`config.mk`:
```
export PLATFORM = ihp-sg13g2
export DESIGN_NAME = vfadd_pipe
export DESIGN_NICKNAME = d
export VERILOG_FILES = /design/src/rtl/vfadd_pipe.sv
export SDC_FILE = /design/constraint.sdc
export NUM_CORES = 2
export LEC_CHECK = 0
export ABC_CLOCK_PERIOD_IN_PS = 5800
export BUFFER_PORTS_ARGS = -buffer_cell sg13g2_buf_2
export CORE_ASPECT_RATIO = 1.1
export CORE_MARGIN = 20
export CORE_UTILIZATION = 35
export CTS_CLUSTER_SIZE = 7
export DETAILED_ROUTE_END_ITERATION = 8
export PLACE_DENSITY = 0.64
export SLEW_MARGIN = 25
export SYNTH_ARGS = -nofsm -noshare
export SYNTH_HDL_FRONTEND = slang
export SYNTH_SLANG_ARGS = --single-unit
```
`constraint.sdc`:
```
create_clock -name clk -period 5.8 [get_ports clk]
set_input_delay 1.16 -clock clk [delete_from_list [all_inputs] [get_ports clk]]
set_output_delay 1.16 -clock clk [all_outputs]
set_load 0.02 [all_outputs]
```
`src/rtl/vfadd_pipe.sv`:
```
// vfadd_pipe: LANES-wide FP16 (1-5-10) add/subtract, three-stage valid/ready pipeline.
// Optional macro VFADD_SAT_EN: overflowing lanes saturate to max finite instead of infinity.
module vfadd_pipe #(
  parameter int LANES = 16
) (
  input  logic                  clk,
  input  logic                  rst,
  input  logic                  in_valid,
  output logic                  in_ready,
  input  logic                  op,
  input  logic [16*LANES-1:0]   op_1,
  input  logic [16*LANES-1:0]   op_2,
  output logic                  out_valid,
  input  logic                  out_ready,
  output logic [16*LANES-1:0]   sum,
  output logic [LANES-1:0]      ovf
);

`ifdef VFADD_SAT_EN
  localparam logic [14:0] OVF_MAG = 15'h7BFF;
`else
  localparam logic [14:0] OVF_MAG = 15'h7C00;
`endif

  // S1 result: operands swapped so ma is the larger magnitude, mb already aligned.
  typedef struct packed {
    logic        sign;
    logic        sub;
    logic        nan;
    logic [4:0]  exp;
    logic [10:0] ma;
    logic [10:0] mb;
  } s1_t;

  typedef struct packed {
    logic        sign;
    logic        nan;
    logic [4:0]  exp;
    logic [12:0] mag;
  } s2_t;

  function automatic s1_t unpack_align(input logic [15:0] a, input logic [15:0] b,
                                       input logic sub);
    s1_t        r;
    logic       sb;
    logic [4:0] ea, eb, diff;
    logic [10:0] ma, mb;
    sb = b[15] ^ sub;
    ea = a[14:10];
    eb = b[14:10];
    ma = (ea == 5'd0) ? 11'd0 : {1'b1, a[9:0]};
    mb = (eb == 5'd0) ? 11'd0 : {1'b1, b[9:0]};
    r.nan = (ea == 5'd31) || (eb == 5'd31);
    r.sub = a[15] ^ sb;
    if ({eb, mb} > {ea, ma}) begin
      r.sign = sb;
      r.exp  = eb;
      r.ma   = mb;
      diff   = eb - ea;
      r.mb   = (diff >= 5'd13) ? 11'd0 : (ma >> diff);
    end else begin
      r.sign = a[15];
      r.exp  = ea;
      r.ma   = ma;
      diff   = ea - eb;
      r.mb   = (diff >= 5'd13) ? 11'd0 : (mb >> diff);
    end
    return r;
  endfunction

  // Larger magnitude is always in ma, so the difference never goes negative.
  function automatic s2_t add_mag(input s1_t s);
    s2_t r;
    r.sign = s.sign;
    r.nan  = s.nan;
    r.exp  = s.exp;
    r.mag  = s.sub ? ({2'b00, s.ma} - {2'b00, s.mb}) : ({2'b00, s.ma} + {2'b00, s.mb});
    return r;
  endfunction

  // Returns {ovf, packed FP16}.
  function automatic logic [16:0] pack_lane(input s2_t s);
    logic [16:0] r;
    logic [9:0]  m;
    logic        found;
    int          e;
    int          lz;
    r     = '0;
    m     = '0;
    found = 1'b0;
    e     = 0;
    lz    = 0;
    if (s.nan) begin
      r = {1'b0, 16'h7E00};
    end else if (s.mag != 13'd0) begin
      if (s.mag[11]) begin
        m = s.mag[10:1];
        e = int'(s.exp) + 1;
      end else begin
        for (int i = 10; i >= 0; i--) begin
          if (!found) begin
            if (s.mag[i]) found = 1'b1;
            else lz++;
          end
        end
        m = s.mag[9:0] << lz;
        e = int'(s.exp) - lz;
      end
      if (e < 1)       r = {1'b0, s.sign, 15'd0};
      else if (e > 30) r = {1'b1, s.sign, OVF_MAG};
      else             r = {1'b0, s.sign, e[4:0], m};
    end
    return r;
  endfunction

  // Handshake: a beat moves when valid and ready are both high in the same cycle.
  // All three stages shift together whenever the output register is empty or draining.
  logic advance;
  logic v1, v2;
  s1_t  s1_d [LANES];
  s1_t  s1_q [LANES];
  s2_t  s2_d [LANES];
  s2_t  s2_q [LANES];
  logic [16*LANES-1:0] sum_d;
  logic [LANES-1:0]    ovf_d;

  assign advance  = !out_valid || out_ready;
  assign in_ready = advance;

  for (genvar i = 0; i < LANES; i++) begin : g_lane
    assign s1_d[i] = unpack_align(op_1[16*i +: 16], op_2[16*i +: 16], op);
    assign s2_d[i] = add_mag(s1_q[i]);
    assign {ovf_d[i], sum_d[16*i +: 16]} = pack_lane(s2_q[i]);
  end

  always_ff @(posedge clk or posedge rst) begin
    if (rst) begin
      v1        <= 1'b0;
      v2        <= 1'b0;
      out_valid <= 1'b0;
    end else if (advance) begin
      v1        <= in_valid;
      v2        <= v1;
      out_valid <= v2;
    end
  end

  always_ff @(posedge clk) begin
    if (advance) begin
      s1_q <= s1_d;
      s2_q <= s2_d;
    end
  end

  always_ff @(posedge clk or posedge rst) begin
    if (rst) begin
      sum <= '0;
      ovf <= '0;
    end else if (advance) begin
      sum <= sum_d;
      ovf <= ovf_d;
    end
  end

endmodule

```
==> impl_results.rst <==
.. list-table::
   :header-rows: 1

   * - Metric
     - Value
   * - Outcome
     - finished with violations
   * - Failing checks
     - fanout limit
   * - Vias in the first global route
     - 98240
   * - Count of maximum capacitance violations
     - 0
   * - GP Congestion
     - about 0.54
   * - Post-cts sizing count
     - 0
   * - Global Route Usage Sum
     - 9.679%
   * - Cells on worst reg2reg path
     - 12
   * - Crit path time final
     - about 3700 ps
   * - Layout Nets
     - 16010
   * - Sequential fraction of the synthesis area
     - 27.97%
   * - WHS Endpoint
     - sum[215]
   * - Via-per-instance ratio
     - 6.649
   * - Total overflow reported by the global router
     - 0
   * - Routed via count
     - between 100k and 150k
   * - Setup crit start kind
     - primary input
   * - Post-route setup slack
     - 2147 ps
   * - Setup total negative slack
     - 0 ps
   * - Final setup vio count
     - 0
   * - Die area
     - 598300 µm²
   * - Pins over their fanout limit
     - 3
   * - Maximum clock path buffer count
     - 4
   * - Reg-to-reg slack, setup
     - ~2800 ps
   * - Worst path arrival time
     - 3920 ps
   * - Endpoint kind of the worst setup timing path
     - register
   * - Slew Limit Fails
     - 0
   * - Antenna-violating nets left
     - 0
   * - Critical R2R Launch
     - s2_q[249]
   * - Later-pin clock latency in the skew report
     - 420 ps
   * - Total number of clock tree sinks
     - 1075
   * - Number of antenna violations at the first check in global routing
     - 29
   * - Peak supply drop
     - between 10000 and 15000 µV
   * - Number of well taps
     - 0
   * - Wire length on Metal3
     - roughly 200 mm
   * - Warnings from Yosys
     - 1
   * - Most used flip-flop cell after synthesis
     - sg13g2_dfrbpq_1
   * - Worst hold stages
     - 2
   * - Leakage
     - 21790 nW
   * - Setup repair after global routing missed its margin
     - false
   * - Core Area
     - about 530000 µm²
   * - Crit Path Max Fanout
     - 7
   * - DRT Metal2 WL
     - 239.6 mm
   * - Clock slew seen by the registers of the worst setup and hold paths
     - 30 ps
   * - Required time at the endpoint of the critical path
     - 6070 ps
   * - Synthesized area per cell
     - 12.42 µm²
   * - Layout overhead on the synthesized area
     - 5.320%
   * - Post-Synthesis Cells
     - around 15000
   * - Initial core utilization
     - 35.28%
   * - Final Hold Viols
     - 0
   * - Hold buffer count at cts
     - 0
   * - Number of post-CTS setup repair buffers
     - 0
   * - Synthesized area
     - 188300 µm²
   * - Layout cell share with drive strength beyond 1
     - 6.689%
   * - Final cycle utilization of the critical path
     - a little over three fifths
   * - Power per Cell Area
     - 186.3 nW/µm²
   * - Row count
     - 202
   * - Metal4 wire length
     - 28.47 mm
   * - First-pass iteration count of the detailed router
     - 5
   * - Depth of the CTS H-tree
     - 5
   * - Worst slack on hold paths
     - ~280 ps
   * - Pre-CTS WS
     - 1821 ps
   * - Hold Crit Start
     - sum[215]
   * - Max_slew headroom
     - 73.09%
   * - Master cell of the clock root buffer
     - sg13g2_buf_16
   * - Count of state elements after synthesis
     - 1075
   * - DRC
     - 0
   * - Highest Clock Rate
     - 273.8 MHz
   * - Overall power of the completed layout
     - 36.94 mW
   * - I/O pin count
     - slightly below 800
   * - TritonCTS buffer count
     - 195
   * - Count of routing violations after the opening detailed-route iteration
     - between 6000 and 7000
   * - Clock tree from TritonCTS
     - built
   * - First-pass GRT wire length
     - about 700 mm
   * - Final wirelength
     - 472.9 mm
   * - Width of the die
     - about 740 µm
   * - Count of unique library cells instantiated by Yosys
     - 38
   * - Pin count of the biggest net entering global routing
     - 9
   * - Kind of path behind the tightest hold check
     - reg2reg
   * - # fillers
     - roughly 35000
   * - HPWL after DPL
     - 388.8 mm
   * - Die height
     - slightly above 800 µm
   * - Critical path class
     - in2reg
   * - Setup clock skew after layout
     - 16.90 ps
   * - Worst Max-Slew Pin Slew
     - 674.9 ps
   * - Reg2Reg Capture Point
     - sum[50]
   * - Number of buffers inserted by port buffering
     - 790
   * - WL per Instance
     - 30.47 µm
==> per-stage QoR <==
stage,utilization (%),cells,instance area (µm²)
2_1_floorplan,-,15950,194100
3_3_place_gp,35.43,15300,189100
3_5_place_dp,35.43,15300,189100
4_1_cts,37.15,15500,198200
5_1_grt,37.16,15510,198300
6_report,37.16,15520,198300
==> per-layer routing <==
| metal | track usage, % | share of wire, % | vias to the layer above |
|---|---|---|---|
| Metal4 | 0.5544 | 6.0 | 112 |
| Metal3 | 15.06 | 43 | 3826 |
| Metal1 | - | - | 51890 |
| Metal5 | 0.1013 | 0.38 | - |
| Metal2 | 23.80 | 51 | 47350 |
==> cells by family after synthesis <==
family	synth area share [%]
AOI/OAI and AO/OA	20.97
xor gates and xnor gates	4.541
buffers and inverters	11.94
DFF	27.97
muxes	8.983
other	0.003855
and+or+nand+nor	25.59
==> critical path: stages <==
cell,delay [ps]
sg13g2_buf_2,100
sg13g2_or4_1,280
sg13g2_nor2_1,190
sg13g2_buf_1,200
sg13g2_a21oi_1,90
sg13g2_nor4_1,330
sg13g2_nand4_1,180
sg13g2_nor4_1,480
sg13g2_nor3_1,370
sg13g2_buf_1,230
sg13g2_nand3b_1,190
sg13g2_o21ai_1,120
==> cell usage in the layout (no fill, tap or decap), types with 88 or more instances in the layout <==
master,instances
sg13g2_tiehi,800
sg13g2_nor2_1,1214
sg13g2_nor3_1,331
sg13g2_nor2b_1,315
sg13g2_buf_16,201
sg13g2_mux2_1,762
sg13g2_xor2_1,157
sg13g2_and2_1,255
sg13g2_or2_1,229
sg13g2_nand2b_1,389
sg13g2_a221oi_1,267
sg13g2_nor4_1,115
sg13g2_a22oi_1,488
sg13g2_buf_1,938
sg13g2_a21oi_1,1255
sg13g2_nand4_1,177
sg13g2_buf_2,802
sg13g2_nand3b_1,88
sg13g2_inv_1,617
sg13g2_a21o_1,235
sg13g2_nand3_1,491
sg13g2_dfrbpq_1,1075
sg13g2_nand2_1,1718
sg13g2_xnor2_1,432
sg13g2_o21ai_1,1745
==> area by class of cell <==
type	instances	area, µm²	share of cell area, %
Inverter	619	3373	1.701
Clock buffer	202	9141	4.609
Tie cell	800	5806	2.928
Timing Repair Buffer	1741	14100	7.109
Antenna cell	16	87.09	0.04392
Sequential cell	1075	52660	26.56
Multi-Input combinational cell	11070	113100	57.05
==> synth_stat cells (79+ instances only) <==
cell / n / area, µm²
sg13g2_a21o_1: 235 / 2985
sg13g2_a21oi_1: 1255 / 11390
sg13g2_a221oi_1: 267 / 3876
sg13g2_a22oi_1: 488 / 5294
sg13g2_and2_1: 255 / 2313
sg13g2_buf_1: 1962 / 14240
sg13g2_buf_2: 307 / 2785
sg13g2_buf_4: 105 / 1524
sg13g2_dfrbpq_1: 1075 / 52660
sg13g2_inv_1: 618 / 3364
sg13g2_mux2_1: 762 / 13830
sg13g2_mux4_1: 81 / 3086
sg13g2_nand2_1: 1718 / 12470
sg13g2_nand2b_1: 389 / 3529
sg13g2_nand3_1: 491 / 4454
sg13g2_nand3b_1: 88 / 1118
sg13g2_nand4_1: 177 / 1927
sg13g2_nor2_1: 1214 / 8811
sg13g2_nor2b_1: 315 / 2858
sg13g2_nor3_1: 331 / 3003
sg13g2_nor4_1: 115 / 1252
sg13g2_o21ai_1: 1745 / 15830
sg13g2_or2_1: 229 / 2077
sg13g2_or4_1: 79 / 1147
sg13g2_xnor2_1: 432 / 6271
sg13g2_xor2_1: 157 / 2279
==> worst max-delay path by stage <==
stage / start / to / slack [ps] / depth (start not counted)
finish: op_1[204] / s1_q[99] / 2150 / 12
global route: op_1[204] / s1_q[99] / 2130 / 12
CTS: out_valid / in_ready / 2380 / 4
detailed placement: op_1[204] / s1_q[99] / 1820 / 12
global placement: op_1[78] / s1_q[336] / 1830 / 15
floorplan: rst / out_valid / 2080 / 1
==> power breakdown <==
group          total, mW  switching (mW)  internal, mW
registers           15.2            1.91          13.3
clock network       7.66            2.59          5.05
logic               14.1            8.46          5.61
==> registers in the layout, indices dropped and copies added, names as in the netlist <==
name       cells
s1_q         480
s2_q         320
sum          256
ovf           16
out_valid      1
v1             1
v2             1
(Power assumes the default switching activity.)
